This run uses the ASAP7 PDK with modified .lib files. The gates' delay, capacitance and power values were changed, so the results differ from those of the original ASAP7. The other PDK files (.lef, .gds, wire RC) are unchanged.

[config.mk]
export PLATFORM = asap7
export DESIGN_NAME = wh_link_stat_trigger
export DESIGN_NICKNAME = d
export VERILOG_FILES = /design/src/rtl/wh_link_stat_pkg.sv /design/src/rtl/bsg_fifo_1r1w_small.sv /design/src/rtl/wh_link_stat_trigger.sv
export SDC_FILE = /design/constraint.sdc
export NUM_CORES = 1
export LEC_CHECK = 0
export BUFFER_PORTS_ARGS = -buffer_cell BUFx2_ASAP7_75t_R
export CAP_MARGIN = 30
export CORE_MARGIN = 1
export CORE_UTILIZATION = 35
export CORNER = TC
export CTS_CLUSTER_DIAMETER = 30
export DETAILED_ROUTE_END_ITERATION = 6
export PLACE_DENSITY = 0.5
export SLEW_MARGIN = 20
export SYNTH_ARGS = -nofsm -noshare
export SYNTH_HDL_FRONTEND = slang
export SYNTH_SLANG_ARGS = --single-unit
export TC_NLDM_LIB_FILES = /design/modified/asap7sc7p5t_AO_RVT_TT_nldm_211120.lib /design/modified/asap7sc7p5t_INVBUF_RVT_TT_nldm_220122.lib /design/modified/asap7sc7p5t_OA_RVT_TT_nldm_211120.lib /design/modified/asap7sc7p5t_SIMPLE_RVT_TT_nldm_211120.lib /design/modified/asap7sc7p5t_SEQ_RVT_TT_nldm_220123.lib
[constraint.sdc]
# times in ps, capacitances in fF
create_clock -name clk_i -period 1030 [get_ports clk_i]
set_input_delay 51.5 -clock clk_i [delete_from_list [all_inputs] [get_ports clk_i]]
set_output_delay 51.5 -clock clk_i [all_outputs]
set_load 3 [all_outputs]
[src/rtl/wh_link_stat_pkg.sv]
// wh_link_stat_pkg: shared types and constants for the link-stat trigger and its profiler fan-out.
package wh_link_stat_pkg;
  localparam int data_width_lp = 32;
  localparam int auto_tag_bit = data_width_lp - 1;
  typedef enum logic {IDLE, GAP} state_e;
  typedef struct packed {
    logic [31:0]              global_ctr;
    logic                     print_stat_v;
    logic [data_width_lp-1:0] print_stat_tag;
  } stat_out_s;
endpackage

[src/rtl/bsg_fifo_1r1w_small.sv]
// bsg_fifo_1r1w_small: small one-read one-write FIFO with occupancy count, async active-high reset.
module bsg_fifo_1r1w_small #(
  parameter int width_p = 32,
  parameter int els_p = 4
) (
  input  logic                         clk_i,
  input  logic                         reset_i,
  input  logic                         v_i,
  input  logic [width_p-1:0]           data_i,
  output logic                         ready_o,
  output logic                         v_o,
  output logic [width_p-1:0]           data_o,
  input  logic                         yumi_i,
  output logic [$clog2(els_p+1)-1:0]   count_o
);
  localparam int aw = $clog2(els_p);
  localparam int cw = $clog2(els_p+1);
  logic [width_p-1:0] mem_q [els_p];
  logic [aw-1:0] wptr_q, wptr_d, rptr_q, rptr_d;
  logic [cw-1:0] count_q, count_d;
  logic push, pop;
  always_comb begin
    ready_o = count_q != cw'(els_p);
    v_o = count_q != '0;
    data_o = mem_q[rptr_q];
    push = v_i & ready_o;
    pop = yumi_i & v_o;
    wptr_d = wptr_q + aw'(push);
    rptr_d = rptr_q + aw'(pop);
    count_d = count_q + cw'(push) - cw'(pop);
  end
  always_ff @(posedge clk_i or posedge reset_i)
    if (reset_i) begin
      wptr_q <= '0;
      rptr_q <= '0;
      count_q <= '0;
    end else begin
      wptr_q <= wptr_d;
      rptr_q <= rptr_d;
      count_q <= count_d;
    end
  always_ff @(posedge clk_i)
    if (push) mem_q[wptr_q] <= data_i;
  assign count_o = count_q;
endmodule

[src/rtl/wh_link_stat_trigger.sv]
// wh_link_stat_trigger: global cycle counter plus spaced print-stat pulses from host tags and periodic auto ticks.
module wh_link_stat_trigger
  import wh_link_stat_pkg::*;
#(
  parameter int data_width_p = 32,
  parameter int fifo_els_p = 4,
  parameter int min_gap_p = 8
) (
  input  logic                            clk_i,
  input  logic                            reset_n_i,
  input  logic                            en_i,
  input  logic                            req_v_i,
  input  logic [data_width_p-1:0]         req_tag_i,
  output logic                            req_ready_o,
  input  logic [31:0]                     period_i,
  output logic [31:0]                     global_ctr_o,
  output logic                            print_stat_v_o,
  output logic [data_width_p-1:0]         print_stat_tag_o,
  output logic [$clog2(fifo_els_p+1)-1:0] pending_o,
  output logic [31:0]                     dropped_o
);
  localparam int sw = data_width_p - 1;
  localparam int gw = $clog2(min_gap_p + 1);
  state_e state_q, state_d;
  logic [gw-1:0] gap_q, gap_d;
  logic [31:0] ctr_q, ctr_d, pc_q, pc_d, dropped_q, dropped_d;
  logic [sw-1:0] seq_q, seq_d;
  logic auto_pend_q, auto_pend_d, v_q, v_d;
  logic [data_width_p-1:0] tag_q, tag_d, push_tag, fifo_data;
  logic tick, host_push, auto_push, pop, fifo_ready, fifo_v;
  always_comb begin
    ctr_d = ctr_q + 32'(en_i);
    tick = (period_i != '0) & en_i & (pc_q >= period_i - 32'd1);
    pc_d = (period_i == '0 || tick) ? '0 : pc_q + 32'(en_i);
    host_push = req_v_i & fifo_ready;
    auto_push = auto_pend_q & fifo_ready & ~host_push;
    auto_pend_d = tick | (auto_pend_q & ~auto_push);
    dropped_d = (tick & auto_pend_q & ~auto_push & ~&dropped_q) ? dropped_q + 32'd1 : dropped_q;
    seq_d = seq_q + sw'(auto_push);
    push_tag = host_push ? req_tag_i : {1'b1, seq_q};
    pop = (state_q == IDLE) & fifo_v;
    v_d = pop;
    tag_d = pop ? fifo_data : tag_q;
    gap_d = (state_q == GAP) ? gap_q - 1'b1 : (pop ? gw'(min_gap_p - 1) : gap_q);
    state_d = (state_q == GAP) ? (gap_d == '0 ? IDLE : GAP) : ((pop && min_gap_p > 1) ? GAP : IDLE);
  end
  always_ff @(posedge clk_i or negedge reset_n_i)
    if (!reset_n_i) begin
      state_q <= IDLE;
      gap_q <= '0;
      ctr_q <= '0;
      pc_q <= '0;
      dropped_q <= '0;
      seq_q <= '0;
      auto_pend_q <= 1'b0;
      v_q <= 1'b0;
      tag_q <= '0;
    end else begin
      state_q <= state_d;
      gap_q <= gap_d;
      ctr_q <= ctr_d;
      pc_q <= pc_d;
      dropped_q <= dropped_d;
      seq_q <= seq_d;
      auto_pend_q <= auto_pend_d;
      v_q <= v_d;
      tag_q <= tag_d;
    end
  // The FIFO keeps its own active-high reset domain; feed it the inverted pin.
  bsg_fifo_1r1w_small #(.width_p(data_width_p), .els_p(fifo_els_p)) fifo (
    .clk_i(clk_i),
    .reset_i(~reset_n_i),
    .v_i(host_push | auto_push),
    .data_i(push_tag),
    .ready_o(fifo_ready),
    .v_o(fifo_v),
    .data_o(fifo_data),
    .yumi_i(pop),
    .count_o(pending_o)
  );
  assign req_ready_o = fifo_ready;
  assign global_ctr_o = ctr_q;
  assign print_stat_v_o = v_q;
  assign print_stat_tag_o = tag_q;
  assign dropped_o = dropped_q;
endmodule

[asap7_excerpts/config.mk]
# Excerpt of asap7/config.mk
# A value set with ?= is a default, which the design's own settings replace.
export DONT_USE_CELLS          = *x1p*_ASAP7* *xp*_ASAP7*
export DONT_USE_CELLS          += SDF* ICG*
export PLACE_DENSITY ?= 0.60
export MIN_ROUTING_LAYER       ?= M2
export MIN_CLK_ROUTING_LAYER   ?= M4
export MAX_ROUTING_LAYER       ?= M7
[asap7_excerpts/tech.lef]
# Excerpt of asap7/lef/asap7_tech_1x_201209.lef
LAYER M2
  TYPE ROUTING ;
  DIRECTION HORIZONTAL ;
  WIDTH 0.018 ;
  PITCH 0.045 0.036 ;
END M2
LAYER M3
  TYPE ROUTING ;
  DIRECTION VERTICAL ;
  PITCH 0.036 ;
  WIDTH 0.018 ;
END M3
LAYER M4
  TYPE ROUTING ;
  DIRECTION HORIZONTAL ;
  PITCH 0.048 ;
  WIDTH 0.024 ;
END M4
LAYER M5
  TYPE ROUTING ;
  DIRECTION VERTICAL ;
  PITCH 0.048 ;
  WIDTH 0.024 ;
END M5
LAYER M6
  TYPE ROUTING ;
  DIRECTION HORIZONTAL ;
  PITCH 0.064 ;
  WIDTH 0.032 ;
END M6
LAYER M7
  TYPE ROUTING ;
  DIRECTION VERTICAL ;
  PITCH 0.064 ;
  WIDTH 0.032 ;
  TYPE ROUTING ;
  DIRECTION VERTICAL ;
END M7
# Excerpt of asap7/lef/asap7sc7p5t_28_R_1x_220121a.lef
SITE asap7sc7p5t
  CLASS CORE ;
  SIZE 0.054 BY 0.270 ;
END asap7sc7p5t
[asap7_excerpts/setRC.tcl]
# Excerpt of asap7/setRC.tcl
# kohm/um and fF/um, for estimates until the routed wires are extracted.
set_layer_rc -layer M2 -resistance 4.62311E-02 -capacitance 1.84542E-01
set_layer_rc -layer M3 -resistance 3.63251E-02 -capacitance 1.53955E-01
set_layer_rc -layer M4 -resistance 2.03083E-02 -capacitance 1.89434E-01
set_layer_rc -layer M5 -resistance 1.93005E-02 -capacitance 1.71593E-01
set_layer_rc -layer M6 -resistance 1.18619E-02 -capacitance 1.76146E-01
set_layer_rc -layer M7 -resistance 1.25311E-02 -capacitance 1.47030E-01
set_wire_rc -signal -resistance 3.23151E-02 -capacitance 1.73323E-01
set_wire_rc -clock -resistance 5.13971E-02 -capacitance 1.44549E-01
[asap7_excerpts/modified/cells.lib]
/* modified .lib: these are not the original PDK's values */
/* Excerpt of the modified library that the flow read. It holds, for a selection of cell families,
   the type with the most instances after synthesis of the first run. Some cells of the worst setup
   path after layout of the first run are included. Delay tables are given for some arcs of that
   path, cut to the rows and columns near its slews and loads. Of an arc's conditions, only those
   that set its delay on the path are kept. Further tables are examples, with their first few index
   points only. Units and nominal conditions, the same in each file, are given once. Everything else
   is left out. */
/* /design/modified/asap7sc7p5t_AO_RVT_TT_nldm_211120.lib (modified) */
library (asap7sc7p5t_AO_RVT_TT_nldm_211120) {
  delay_model : table_lookup;
  capacitive_load_unit (1,ff);
  leakage_power_unit : "1pW";
  time_unit : "1ps";
  voltage_unit : "1V";
  input_threshold_pct_fall : 50;
  input_threshold_pct_rise : 50;
  nom_voltage : 0.7;
  output_threshold_pct_fall : 50;
  output_threshold_pct_rise : 50;
  slew_lower_threshold_pct_fall : 10;
  slew_lower_threshold_pct_rise : 10;
  slew_upper_threshold_pct_fall : 90;
  slew_upper_threshold_pct_rise : 90;
  lu_table_template (delay_template_7x7_x1) {
    variable_1 : input_net_transition;
    variable_2 : total_output_net_capacitance;
  }
  power_lut_template (power_template_7x7_x1) {
    variable_1 : input_transition_time;
    variable_2 : total_output_net_capacitance;
  }
  cell (AO21x1_ASAP7_75t_R) {
    area : 0.08748;
    leakage_power () {
      value : 200.199;
    }
    pin (Y) {
      direction : output;
      function : "(A1 * A2) + (B)";
      internal_power () {
        related_pin : "B";
        when : "(!A1 * !A2)";
        rise_power (power_template_7x7_x1) {
          index_1 ("5, 10, 20");
          index_2 ("0.72, 1.44");
          values ( \
            "0.16778, 0.174509", \
            "0.160874, 0.167223", \
            "0.154108, 0.159459" \
          );
        }
      }
    }
    pin (A1) {
      direction : input;
      capacitance : 0.505983;
      rise_capacitance : 0.505983;
      fall_capacitance : 0.498206;
    }
    pin (A2) {
      direction : input;
      capacitance : 0.518718;
      rise_capacitance : 0.518718;
      fall_capacitance : 0.518345;
    }
    pin (B) {
      direction : input;
      capacitance : 0.519371;
      rise_capacitance : 0.513704;
      fall_capacitance : 0.519371;
    }
  }
  cell (AOI21x1_ASAP7_75t_R) {
    area : 0.11664;
    pin (Y) {
      direction : output;
      function : "(!A1 * !B) + (!A2 * !B)";
      timing () {
        related_pin : "A2";
        timing_sense : negative_unate;
        timing_type : combinational;
        cell_rise (delay_template_7x7_x1) {
          index_1 ("160, 320");
          index_2 ("2.88, 5.76, 11.52");
          values ( \
            "42.5206, 57.9664, 83.9852", \
            "56.4828, 76.5601, 109.065" \
          );
        }
      }
    }
    pin (A1) {
      direction : input;
      capacitance : 1.01239;
      rise_capacitance : 0.999935;
      fall_capacitance : 1.01239;
    }
    pin (A2) {
      direction : input;
      capacitance : 0.876593;
      rise_capacitance : 0.876593;
      fall_capacitance : 0.875843;
    }
    pin (B) {
      direction : input;
      capacitance : 1.03228;
      rise_capacitance : 1.03228;
      fall_capacitance : 1.03048;
    }
  }
}
/* /design/modified/asap7sc7p5t_INVBUF_RVT_TT_nldm_220122.lib (modified) */
library (asap7sc7p5t_INVBUF_RVT_TT_nldm_211120) {
  lu_table_template (delay_template_7x7_x1) {
    variable_1 : input_net_transition;
    variable_2 : total_output_net_capacitance;
  }
  cell (BUFx2_ASAP7_75t_R) {
    area : 0.0729;
    leakage_power () {
      value : 272.852;
    }
    pin (Y) {
      direction : output;
      function : "A";
      timing () {
        related_pin : "A";
        timing_sense : positive_unate;
        timing_type : combinational;
        cell_rise (delay_template_7x7_x1) {
          index_1 ("5, 10, 20");
          index_2 ("5.76, 11.52");
          values ( \
            "24.6836, 35.4496", \
            "26.3942, 37.0962", \
            "29.3276, 40.0271" \
          );
        }
      }
    }
    pin (A) {
      direction : input;
      capacitance : 0.464823;
      rise_capacitance : 0.464823;
      fall_capacitance : 0.46478;
    }
  }
  cell (INVx1_ASAP7_75t_R) {
    area : 0.04374;
    leakage_power () {
      value : 107.945;
    }
    pin (Y) {
      direction : output;
      function : "!A";
      timing () {
        related_pin : "A";
        timing_sense : negative_unate;
        timing_type : combinational;
        cell_rise (delay_template_7x7_x1) {
          index_1 ("5, 10, 20");
          index_2 ("0.72, 1.44, 2.88");
          values ( \
            "3.59172, 5.11745, 8.09926", \
            "4.52367, 6.04027, 9.00271", \
            "6.02846, 7.93967, 11.0056" \
          );
        }
      }
    }
    pin (A) {
      direction : input;
      capacitance : 0.706718;
      rise_capacitance : 0.706718;
      fall_capacitance : 0.706398;
    }
  }
}
/* /design/modified/asap7sc7p5t_OA_RVT_TT_nldm_211120.lib (modified) */
library (asap7sc7p5t_OA_RVT_TT_nldm_211120) {
  lu_table_template (delay_template_7x7_x1) {
    variable_1 : input_net_transition;
    variable_2 : total_output_net_capacitance;
  }
  cell (OA211x2_ASAP7_75t_R) {
    area : 0.11664;
    pin (Y) {
      direction : output;
      function : "(A1 * B * C) + (A2 * B * C)";
      timing () {
        related_pin : "B";
        timing_sense : positive_unate;
        timing_type : combinational;
        when : "(A1 * A2 * C)";
        cell_fall (delay_template_7x7_x1) {
          index_1 ("5, 10");
          index_2 ("1.44, 2.88, 5.76");
          values ( \
            "21.054, 23.4595, 27.3163", \
            "22.1012, 24.5269, 28.361" \
          );
        }
      }
    }
    pin (A1) {
      direction : input;
      capacitance : 0.536901;
      rise_capacitance : 0.531435;
      fall_capacitance : 0.536901;
    }
    pin (A2) {
      direction : input;
      capacitance : 0.568599;
      rise_capacitance : 0.568316;
      fall_capacitance : 0.568599;
    }
    pin (B) {
      direction : input;
      capacitance : 0.433193;
      rise_capacitance : 0.433193;
      fall_capacitance : 0.426304;
    }
    pin (C) {
      direction : input;
      capacitance : 0.444899;
      rise_capacitance : 0.444899;
      fall_capacitance : 0.435442;
    }
  }
  cell (OA21x2_ASAP7_75t_R) {
    area : 0.10206;
    leakage_power () {
      value : 451.668;
    }
    pin (Y) {
      direction : output;
      function : "(A1 * B) + (A2 * B)";
    }
    pin (A1) {
      direction : input;
      capacitance : 0.610152;
      rise_capacitance : 0.601859;
      fall_capacitance : 0.610152;
    }
    pin (A2) {
      direction : input;
      capacitance : 0.64338;
      rise_capacitance : 0.642316;
      fall_capacitance : 0.64338;
    }
    pin (B) {
      direction : input;
      capacitance : 0.629919;
      rise_capacitance : 0.629919;
      fall_capacitance : 0.621622;
    }
  }
}
/* /design/modified/asap7sc7p5t_SIMPLE_RVT_TT_nldm_211120.lib (modified) */
library (asap7sc7p5t_SIMPLE_RVT_TT_nldm_211120) {
  lu_table_template (delay_template_7x7_x1) {
    variable_1 : input_net_transition;
    variable_2 : total_output_net_capacitance;
  }
  power_lut_template (power_template_7x7_x1) {
    variable_1 : input_transition_time;
    variable_2 : total_output_net_capacitance;
  }
  cell (AND3x1_ASAP7_75t_R) {
    area : 0.08748;
    leakage_power () {
      value : 233.763;
    }
    pin (Y) {
      direction : output;
      function : "(A * B * C)";
      timing () {
        related_pin : "B";
        timing_sense : positive_unate;
        timing_type : combinational;
        cell_rise (delay_template_7x7_x1) {
          index_1 ("20, 40");
          index_2 ("0.72, 1.44");
          values ( \
            "15.2899, 17.4462", \
            "17.5484, 19.7785" \
          );
        }
      }
    }
    pin (A) {
      direction : input;
      capacitance : 0.607448;
      rise_capacitance : 0.606775;
      fall_capacitance : 0.607448;
    }
    pin (B) {
      direction : input;
      capacitance : 0.569605;
      rise_capacitance : 0.569605;
      fall_capacitance : 0.557334;
    }
    pin (C) {
      direction : input;
      capacitance : 0.568859;
      rise_capacitance : 0.568859;
      fall_capacitance : 0.555455;
    }
  }
  cell (MAJx2_ASAP7_75t_R) {
    area : 0.13122;
    leakage_power () {
      value : 434.577;
    }
    pin (Y) {
      direction : output;
      function : "(A * B) + (A * C) + (B * C)";
      timing () {
        related_pin : "A";
        timing_sense : positive_unate;
        timing_type : combinational;
        cell_rise (delay_template_7x7_x1) {
          index_1 ("5, 10");
          index_2 ("1.44, 2.88, 5.76");
          values ( \
            "14.8284, 17.4597, 21.9273", \
            "15.8378, 18.4638, 22.9313" \
          );
        }
      }
    }
    pin (A) {
      direction : input;
      capacitance : 0.669332;
      rise_capacitance : 0.668924;
      fall_capacitance : 0.669332;
    }
    pin (B) {
      direction : input;
      capacitance : 1.26304;
      rise_capacitance : 1.25302;
      fall_capacitance : 1.26304;
    }
    pin (C) {
      direction : input;
      capacitance : 1.07409;
      rise_capacitance : 1.07409;
      fall_capacitance : 1.07316;
    }
  }
  cell (NAND2x1_ASAP7_75t_R) {
    area : 0.08748;
    leakage_power () {
      value : 117.694;
    }
    pin (Y) {
      direction : output;
      function : "(!A) + (!B)";
      timing () {
        related_pin : "A";
        timing_sense : negative_unate;
        timing_type : combinational;
        cell_rise (delay_template_7x7_x1) {
          index_1 ("5, 10, 20");
          index_2 ("0.72, 1.44, 2.88");
          values ( \
            "8.61299, 11.0733, 15.8719", \
            "10.0368, 12.5778, 17.3604", \
            "13.0731, 15.5662, 20.4081" \
          );
        }
      }
    }
    pin (A) {
      direction : input;
      capacitance : 1.20802;
      rise_capacitance : 1.20802;
      fall_capacitance : 1.16384;
    }
    pin (B) {
      direction : input;
      capacitance : 1.2082;
      rise_capacitance : 1.20639;
      fall_capacitance : 1.2082;
    }
  }
  cell (NOR2x1_ASAP7_75t_R) {
    area : 0.08748;
    leakage_power () {
      value : 205.978;
    }
    pin (Y) {
      direction : output;
      function : "(!A * !B)";
      internal_power () {
        related_pin : "B";
        rise_power (power_template_7x7_x1) {
          index_1 ("5, 10, 20");
          index_2 ("0.72, 1.44");
          values ( \
            "0.212115, 0.216272", \
            "0.205391, 0.211787", \
            "0.200773, 0.204182" \
          );
        }
      }
    }
    pin (A) {
      direction : input;
      capacitance : 1.0314;
      rise_capacitance : 0.992655;
      fall_capacitance : 1.0314;
    }
    pin (B) {
      direction : input;
      capacitance : 1.0477;
      rise_capacitance : 1.0477;
      fall_capacitance : 1.04515;
    }
  }
  cell (NOR3x1_ASAP7_75t_R) {
    area : 0.16038;
    pin (Y) {
      direction : output;
      function : "(!A * !B * !C)";
      timing () {
        related_pin : "C";
        timing_sense : negative_unate;
        timing_type : combinational;
        cell_fall (delay_template_7x7_x1) {
          index_1 ("40, 80, 160, 320");
          index_2 ("2.88, 5.76");
          values ( \
            "20.8213, 27.2045", \
            "28.1727, 36.2863", \
            "38.3944, 49.2823", \
            "53.0443, 67.7358" \
          );
        }
      }
    }
    pin (A) {
      direction : input;
      capacitance : 1.35532;
      rise_capacitance : 1.35532;
      fall_capacitance : 1.35214;
    }
    pin (B) {
      direction : input;
      capacitance : 1.31656;
      rise_capacitance : 1.26378;
      fall_capacitance : 1.31656;
    }
    pin (C) {
      direction : input;
      capacitance : 1.27226;
      rise_capacitance : 1.21391;
      fall_capacitance : 1.27226;
    }
  }
  cell (OR3x1_ASAP7_75t_R) {
    area : 0.08748;
    leakage_power () {
      value : 178.804;
    }
    pin (Y) {
      direction : output;
      function : "(A) + (B) + (C)";
    }
    pin (A) {
      direction : input;
      capacitance : 0.532358;
      rise_capacitance : 0.532358;
      fall_capacitance : 0.530471;
    }
    pin (B) {
      direction : input;
      capacitance : 0.497756;
      rise_capacitance : 0.487569;
      fall_capacitance : 0.497756;
    }
    pin (C) {
      direction : input;
      capacitance : 0.498013;
      rise_capacitance : 0.486876;
      fall_capacitance : 0.498013;
    }
  }
  cell (OR4x1_ASAP7_75t_R) {
    area : 0.10206;
    pin (Y) {
      direction : output;
      function : "(A) + (B) + (C) + (D)";
      timing () {
        related_pin : "B";
        timing_sense : positive_unate;
        timing_type : combinational;
        cell_rise (delay_template_7x7_x1) {
          index_1 ("20, 40, 80");
          index_2 ("23.04, 46.08");
          values ( \
            "63.3707, 116.926", \
            "65.975, 119.532", \
            "69.4017, 122.932" \
          );
        }
      }
    }
    pin (A) {
      direction : input;
      capacitance : 0.536558;
      rise_capacitance : 0.536558;
      fall_capacitance : 0.533248;
    }
    pin (B) {
      direction : input;
      capacitance : 0.496669;
      rise_capacitance : 0.486967;
      fall_capacitance : 0.496669;
    }
    pin (C) {
      direction : input;
      capacitance : 0.492999;
      rise_capacitance : 0.483326;
      fall_capacitance : 0.492999;
    }
    pin (D) {
      direction : input;
      capacitance : 0.510509;
      rise_capacitance : 0.499313;
      fall_capacitance : 0.510509;
    }
  }
  cell (TIEHIx1_ASAP7_75t_R) {
    area : 0.04374;
    leakage_power () {
      value : 1.55199;
    }
    pin (H) {
      direction : output;
      function : "1";
    }
  }
  cell (XNOR2x2_ASAP7_75t_R) {
    area : 0.16038;
    leakage_power () {
      value : 397.382;
    }
    pin (Y) {
      direction : output;
      function : "(A * B) + (!A * !B)";
      timing () {
        related_pin : "A";
        timing_sense : positive_unate;
        timing_type : combinational;
        when : "B";
        cell_rise (delay_template_7x7_x1) {
          index_1 ("5, 10");
          index_2 ("1.44, 2.88");
          values ( \
            "20.5566, 24.0258", \
            "21.6404, 25.1092" \
          );
        }
      }
    }
    pin (A) {
      direction : input;
      capacitance : 1.12828;
      rise_capacitance : 1.12334;
      fall_capacitance : 1.12828;
    }
    pin (B) {
      direction : input;
      capacitance : 1.0908;
      rise_capacitance : 1.0908;
      fall_capacitance : 0.969493;
    }
  }
}
/* /design/modified/asap7sc7p5t_SEQ_RVT_TT_nldm_220123.lib (modified) */
library (asap7sc7p5t_SEQ_RVT_TT_nldm_220123) {
  lu_table_template (delay_template_7x7) {
    variable_1 : input_net_transition;
    variable_2 : total_output_net_capacitance;
  }
  power_lut_template (passive_power_template_7x1) {
    variable_1 : input_transition_time;
  }
  cell (DFFASRHQNx1_ASAP7_75t_R) {
    area : 0.37908;
    leakage_power () {
      value : 467.459;
    }
    pin (QN) {
      direction : output;
      function : "IQN";
      timing () {
        related_pin : "CLK";
        timing_sense : non_unate;
        timing_type : rising_edge;
        cell_rise (delay_template_7x7) {
          index_1 ("5, 10");
          index_2 ("0.72, 1.44");
          values ( \
            "33.3359, 36.7072", \
            "34.457, 37.8271" \
          );
        }
      }
    }
    pin (CLK) {
      direction : input;
      capacitance : 0.615656;
      rise_capacitance : 0.615656;
      fall_capacitance : 0.613258;
      internal_power () {
        when : "(!D * !RESETN * !SETN * !QN)";
        rise_power (passive_power_template_7x1) {
          index_1 ("5, 10");
          values ( \
            "0.261674, 0.258826" \
          );
        }
      }
    }
    pin (D) {
      direction : input;
      capacitance : 0.747033;
      rise_capacitance : 0.747033;
      fall_capacitance : 0.743144;
    }
    pin (RESETN) {
      direction : input;
      capacitance : 0.983921;
      rise_capacitance : 0.983921;
      fall_capacitance : 0.980641;
    }
    pin (SETN) {
      direction : input;
      capacitance : 1.43567;
      rise_capacitance : 1.43273;
      fall_capacitance : 1.43567;
    }
    ff (IQN,IQNN) {
      clear : "!SETN";
      clocked_on : "CLK";
      next_state : "!D";
      preset : "!RESETN";
    }
  }
}
The following results are with the modified .lib, not the original.
; ---- The excerpt's cells in the synthesized netlist of the first run
[synth_cells_by_type]
columns = cell_type, count, area_um2
row1 = INVx1, 222, 9.710
row2 = DFFASRHQNx1, 173, 65.581
row3 = NOR2x1, 147, 12.860
row4 = AO21x1, 142, 12.422
row5 = NAND2x1, 117, 10.235
row6 = BUFx2, 116, 8.456
row7 = OR3x1, 96, 8.398
row8 = OA21x2, 93, 9.492
row9 = OA211x2, 77, 8.981
row10 = XNOR2x2, 63, 10.104
row11 = AND3x1, 52, 4.549
row12 = OR4x1, 43, 4.389
row13 = AOI21x1, 8, 0.933
row14 = NOR3x1, 7, 1.123
row15 = MAJx2, 3, 0.394
row16 = TIEHIx1, 1, 0.044
row17 = types not in the excerpt (25), 386, 70.465
row18 = all cells, 1746, 238.135

; ---- Worst setup path after layout of the first run, arc by arc
; Extracted parasitics: loads include the wires, and delays are computed at the effective capacitance, not at the whole load.
[layout_launch]
kind = input-to-reg
input_arrival_ps = 51.5
[layout_arcs]
columns = cell_type, arc, edges, wire_delay_in_ps, in_slew_ps, output_load_fF, cell_delay_ps
row1 = BUFx2, A to Y, rise to rise, 0.0, 0.1, 5.89, 23.0
row2 = OR5x1, D to Y, rise to rise, 0.4, 28.4, 7.70, 31.9
row3 = OR4x1, B to Y, rise to rise, 1.5, 44.7, 26.26, 70.8
row4 = NOR3x1, C to Y, rise to fall, 6.1, 148.3, 5.04, 44.6
row5 = AO21x1, A2 to Y, fall to fall, 0.4, 48.4, 1.03, 28.6
row6 = AO31x2, A3 to Y, fall to fall, 0.1, 11.8, 1.54, 20.5
row7 = OA211x2, B to Y, fall to fall, 0.1, 9.0, 0.94, 21.0
row8 = AO211x2, B to Y, fall to fall, 0.1, 8.2, 0.56, 20.6
row9 = AO221x1, C to Y, fall to fall, 0.1, 7.0, 27.31, 103.2
row10 = AOI21x1, A2 to Y, fall to rise, 2.2, 192.5, 5.95, 62.2
row11 = BUFx6f, A to Y, rise to rise, 0.7, 80.7, 9.08, 33.3
row12 = BUFx6f, A to Y, rise to rise, 1.4, 20.0, 10.18, 22.1
row13 = AND3x1, B to Y, rise to rise, 3.1, 21.8, 0.88, 16.0
[layout_path_end]
arrival_time_ps = 565.5
t_required_ps = 1096.0
path_slack_ps = 530.5

The following results are with the modified .lib, not the original.
==> run_results.csv, run 1 <==
group,metric,value,unit
status,status,"completed",
detailed_routing,ant_nets,0,
detailed_routing,vias,15667,
cells_and_area,diodes,0,
power_and_ir_drop,combPwrFrac,44.5,%
placed_design,dp_hpwl,3320,microns
power_and_ir_drop,pwr-share-clk,19.2,%
floorplanning,coreArea,675,sq um
detailed_routing,drc,0,
global_routing,grt_max_degree,68,
placed_design,place.gp.congestion,0.544,
detailed_routing,wire_per_inst,2.17,microns
detailed_routing,drt_first_iter_violations,345,
detailed_routing,drt-total-wl,4930,microns
placed_design,placed_area,257,sq um
worst_setup_path,cp-start-kind,"input port",
power_and_ir_drop,p_int,1.20,mW
synthesis,ys_seq_area_share,43.2,%
cells_and_area,postLayoutCellArea,268,sq um
synthesis,syn_avg_cell_area,0.136,sq um
placed_design,port_buffers,168,
power_and_ir_drop,power_switching,0.635,mW
timing,rsz0062_at_grt,"no",
floorplanning,dieWidth,28.1,microns
power_and_ir_drop,p_total,1.83,mW
worst_setup_path,worstSetupEndpointType,"flop",
detailed_routing,vias_per_cell,6.90,
power_and_ir_drop,swShare,34.7,%
worst_setup_path,cp_max_fo,33,
timing,skew,10.0,ps
cts,clock_latency,87,ps
synthesis,yosysMostFrequentCell,"INVx1",
cells_and_area,drive_gt1_share,29.0,%
timing,setup_viol_count_final,0,
cts,tritoncts,"built",
detailed_routing,route.m4.wl,326,microns
synthesis,yosysTopAreaCellShare,27.5,%
synthesis,yosys.area.top_type,"DFFASRHQNx1",
detailed_routing,first_pass_iters,4,
cells_and_area,fin_nets,2082,
synthesis,ys_seq_elements,301,
timing,max_freq,2000,MHz
worst_hold_path,hp-class,"input port to flop",
synthesis,synth_ff_type,"DFFASRHQNx1",
global_routing,grt_pass1_vias,14330,
synthesis,yosys-top-cells-count,"INVx1 (222), DFFASRHQNx1 (173), NOR2x1 (147), AO21x1 (142), DFFHQNx1 (128)",
power_and_ir_drop,p_per_area,6830,nW/um^2
floorplanning,ioPinCount,169,
power_and_ir_drop,vdd_drop_max,2830,uV
cts,htree_levels,1,
timing,period_needed,500,ps
cts,clockBufferDepth,3,
worst_setup_path,cp.required,1096,ps
floorplanning,start_util,35.3,%
synthesis,async_flop_share,57.5,%
power_and_ir_drop,p_seq_share,36.3,%
detailed_routing,m2Wirelength,2200,microns
timing,fin_setup_tns,0,ps
timing,finalHoldViolCount,0,
timing,fin_crit_sh,48.5,%
synthesis,syn_inst,1746,
synthesis,yosys-top-cells-area,"DFFASRHQNx1 (28%), DFFHQNx1 (16%), NOR2x1 (5.4%)",
detailed_routing,dr_wl_m3,2270,microns
cts,cts_root_buf,"BUFx8",
cells_and_area,syn_to_final_growth,12.6,%
job,maxCapViolCount,0,
synthesis,syn_area,238,sq um
cts,clkTransAtPathRegs,17,ps
timing,tightest_slew,245,ps
timing,slew-limit-headroom,23.5,%
worst_setup_path,crit_type,"input port to flop",
timing,slew_violations,0,
global_routing,grt_pass1_wl,7650,microns
cts,cts_inserted_buffers,23,
synthesis,synth_cell_types,41,
floorplanning,num_rows,96,
synthesis,yosysWarnings,1,
cts,cts.sinks,301,
power_and_ir_drop,p_leak,370,nW
global_routing,overflow,0,
floorplanning,dieArea,789,sq um
worst_setup_path,cp_data_arrival_time,566,ps
floorplanning,die_y,28.1,microns
global_routing,grt_use_total,7.34,%
-- path summary, 6_finish.rpt --
kind	start	endpoint	slack [ps]	cells past startpoint
worst max-delay path	period_i[3]	pc_q[16]	530	13
worst min-delay path	req_tag_i[5]	fifo.mem_q[2][5]	5	3
worst max register to register	pc_q[8]	pc_q[16]	558	11
worst min register to register	dropped_o[31]	dropped_o[31]	39	1
max in group asynchronous	reset_n_i	dropped_o[15]	791	5
min in group asynchronous	reset_n_i	global_ctr_o[21]	8	3
-- what timing repair did --
action / 4_1_cts / 5_1_grt
hold endpoints to repair: 32 / 7
hold buffers: 5 / 4
gates resized for setup: 0 / 0
setup buffers: 0 / 0
-- layout by cell type, fill, tap and decap left out, types with 93 or more instances in the layout --
master         n
BUFx2        176
OR3x1         96
AO21x1       142
NOR2x1       147
NAND2x1      117
DFFASRHQNx1  173
OA21x2        93
TIEHIx1      173
INVx1        222
DFFHQNx1     128
-- kinds of logic (layout without fill, tap and decap cells) --
kind of cell	after synthesis	after routing	share of synthesized area, %
AND/OR/NAND/NOR	577	577	22.3
AO/OA/AOI/OAI	393	393	17.8
buffers and inverters	350	462	8.25
flip-flops	301	301	43.2
XOR/XNOR	120	120	8.24
adder cells (fa/ha/maj)	4	4	0.251
other	1	173	0.0184
-- flip-flops by register name (all words and copies together) (netlist names) --
| signal | flops |
|---|---|
| fifo.mem_q | 128 |
| dropped_o | 32 |
| global_ctr_o | 32 |
| pc_q | 32 |
| print_stat_tag_o | 32 |
| seq_q | 31 |
| gap_q | 4 |
| fifo.count_o | 3 |
| fifo.rptr_q | 2 |
| fifo.wptr_q | 2 |
| auto_pend_q | 1 |
| print_stat_v_o | 1 |
| state_q | 1 |
-- routing by layer --
| metal | vias to the layer above | track usage, % | part of all wire, % |
|---|---|---|---|
| M1 | 6089 | - | - |
| M2 | 8865 | 18.7 | 45 |
| M5 | 0 | 1.38 | 2.7 |
| M3 | 594 | 14.1 | 46 |
| M6 | 0 | 0 | 0 |
| M4 | 119 | 1.78 | 6.6 |
| M7 | - | 0 | 0 |
-- worst max-delay path, stage by stage --
cell	delay [ps]
BUFx2	23
OR5x1	32
OR4x1	71
NOR3x1	45
AO21x1	29
AO31x2	21
OA211x2	21
AO211x2	21
AO221x1	103
AOI21x1	62
BUFx6f	33
BUFx6f	22
AND3x1	16
-- layout make-up --
class,instances,area [sq um]
sequential,301,103
tie,173,7.57
fill,3408,406
timing repair buffer,198,16.6
multi-input combinational,1094,116
clock buffer,31,7.93
tap,241,7.03
clock inverter,11,0.860
inverter,222,9.71
-- power groups by stage --
stage | combinational (mW) | clock (mW) | sequential (mW)
global route | 0.857 | 0.368 | 0.675
detailed placement | 0.801 | 0 | 0.675
floorplan | 0.730 | 0 | 0.646
CTS | 0.804 | 0.357 | 0.667
global placement | 0.793 | 0 | 0.674
finish | 0.816 | 0.351 | 0.665
-- stage by stage --
step	std cells	util (%)	hold WS (ps)	setup WS, ps
final	2271	39.7	4.90	530
after global routing	2271	39.7	0.708	518
after CTS	2261	39.4	0.00489	536
after detailed placement	2214	38.1	38.5	453
after global placement	2211	38.0	38.0	427
after floorplan	1918	-	36.1	628
Power figures use the tool's default switching activity.
==> run 2, diff against run 1 <==
==> constraint.sdc (replaced) <==
# times in ps, capacitances in fF
create_clock -name clk_i -period 525 [get_ports clk_i]
set_input_delay 26.25 -clock clk_i [delete_from_list [all_inputs] [get_ports clk_i]]
set_output_delay 26.25 -clock clk_i [all_outputs]
set_load 3 [all_outputs]
The following results are with the modified .lib, not the original.
==> run_results.csv, run 2 (synthesis gave the netlist of run 1 again) <==
group,metric,value,unit
placed_design,dp_hpwl,3320,microns
global_routing,overflow,0,
cells_and_area,final_common_cell,"BUFx2",
power_and_ir_drop,p_per_area,13200,nW/um^2
timing,skew,9.48,ps
status,status,"completed",
floorplanning,start_util,35.3,%
global_routing,grt_use_total,7.46,%
detailed_routing,drt_first_iter_violations,348,
worst_setup_path,cp-start-kind,"input port",
cts,clock_latency,87,ps
timing,max_freq,2620,MHz
cts,cts_inserted_buffers,23,
worst_setup_path,cp.required,592,ps
cells_and_area,largest_reg_flops,128,
global_routing,grt_max_degree,73,
worst_setup_path,path_common_cell,"AND4x1",
cts,clockBufferDepth,3,
cts,htree_levels,1,
cts,cts_root_buf,"BUFx8",
timing,tightest_slew,184,ps
worst_setup_path,crit_slowest_cell,"OR4x1",
floorplanning,ioPinCount,169,
worst_hold_path,hp-class,"input port to flop",
cts,cts.sinks,301,
cells_and_area,diodes,0,
timing,setup_viol_count_final,0,
floorplanning,dieWidth,28.1,microns
worst_setup_path,r2r_start,"fifo.count_o[1]",
detailed_routing,first_pass_iters,4,
worst_setup_path,critPathMaxStageDelay,64,ps
timing,slew-limit-headroom,42.4,%
floorplanning,die_y,28.1,microns
floorplanning,dieArea,789,sq um
cts,tritoncts,"built",
placed_design,place.gp.congestion,0.546,
detailed_routing,vias,15835,
cells_and_area,post-route-util,40.4,%
cts,clkTransAtPathRegs,16,ps
timing,period_needed,382,ps
worst_setup_path,cp_max_fo,21,
power_and_ir_drop,vdd_drop_max,4750,uV
global_routing,grt_pass1_vias,14929,
timing,fin_setup_tns,0,ps
worst_setup_path,worst-path-buf-inv,3,
cells_and_area,drive_gt1_share,31.0,%
detailed_routing,wire_per_inst,2.12,microns
timing,slew_violations,0,
worst_hold_path,min-delay-start,"req_tag_i[31]",
global_routing,grt_pass1_wl,7820,microns
worst_setup_path,crit_family,"simple AND/OR/NAND/NOR gates",
cells_and_area,fin_nets,2145,
cells_and_area,syn_to_final_growth,14.5,%
worst_setup_path,startpoint,"period_i[3]",
detailed_routing,drt-total-wl,4950,microns
worst_setup_path,reg2reg_slack,153,ps
cts,postCtsSetupBuffers,0,
floorplanning,coreArea,675,sq um
timing,rsz0062_at_grt,"no",
power_and_ir_drop,p_total,3.59,mW
job,maxCapViolCount,0,
worst_setup_path,worstSetupEndpointType,"flop",
cells_and_area,layout_common_cells,"BUFx2 (238), INVx1 (225), DFFASRHQNx1 (173), TIEHIx1 (173), NOR2x1 (147)",
placed_design,port_buffers,168,
timing,finalHoldViolCount,0,
floorplanning,num_rows,96,
worst_setup_path,cp_data_arrival_time,449,ps
cells_and_area,largest-register,"fifo.mem_q",
worst_setup_path,crit_type,"input port to flop",
detailed_routing,drc,0,
detailed_routing,ant_nets,0,
timing,fin_crit_sh,72.8,%
detailed_routing,vias_per_cell,6.78,
power_and_ir_drop,p_leak,376,nW
cts,postCtsHoldBufs,71,
worst_setup_path,cp_cell_sequence,"BUFx2, OR5x1, OR4x1, BUFx3, NOR3x1, XOR2x2, XOR2x1, AND4x1, AND4x1, AO221x1, BUFx3, AND4x1, XNOR2x1",
==> run 2: cell count changes in the layout (fill, tap and decap cells not counted), sizes merged <==
cell     previous run  this run
BUF               229       287
INV               233       236
CKINVDC             0         2
==> run 2: area by class of cell <==
cell class	instances	area (sq um)
sequential	301	103
tie	173	7.57
multi-input combinational	1094	116
tap	241	7.03
clock inverter	16	1.62
clock buffer	26	7.63
fill	3453	402
timing repair buffer	261	20.6
inverter	222	9.71
==> run 2: metal layers <==
layer  track usage [%]  routed length [microns]  share of wire [%]  vias to the layer above
M1                   -                        -                  -                     6215
M2                18.8                     2180                 44                     8910
M3                14.6                     2300                 46                      587
M4                1.84                      335                6.8                      123
M5                1.33                      133                2.7                        0
M6                   0                        0                  0                        0
M7                   0                        0                  0                        -
==> run 2: per-stage QoR <==
step | setup WS, ps | hold slack, ps | cell area (sq um) | instances
after global routing | 137 | 0.678 | 273 | 2334
after detailed placement | 63.7 | 38.0 | 257 | 2218
after floorplan | 148 | 12.5 | 246 | 1918
final | 143 | 5.45 | 273 | 2334
after CTS | 153 | 0.241 | 272 | 2331
after global placement | 66.2 | 38.2 | 257 | 2218
==> run 2: final timing paths <==
| path | end | cells after the start |
|---|---|---|
| setup / recovery | dropped_o[16] | 13 |
| hold / removal | fifo.mem_q[3][31] | 5 |
| setup reg to reg | seq_q[30] | 10 |
| hold reg to reg | dropped_o[31] | 1 |
| max in group asynchronous | print_stat_tag_o[10] | 5 |
| min in group asynchronous | global_ctr_o[31] | 5 |
==> run 2: worst min-delay path, stage by stage <==
cell and delay [ps]:
BUFx2 14, BUFx2 15, BUFx2 17, OR4x1 10
OA21x2 10
==> run 2: report_power, final <==
group | internal, mW | total [mW] | leakage, nW | switching (mW)
registers | 1.06 | 1.31 | 98.0 | 0.248
logic | 0.894 | 1.59 | 251 | 0.694
clock network | 0.381 | 0.697 | 26.9 | 0.316
total | 2.34 | 3.59 | 376 | 1.26
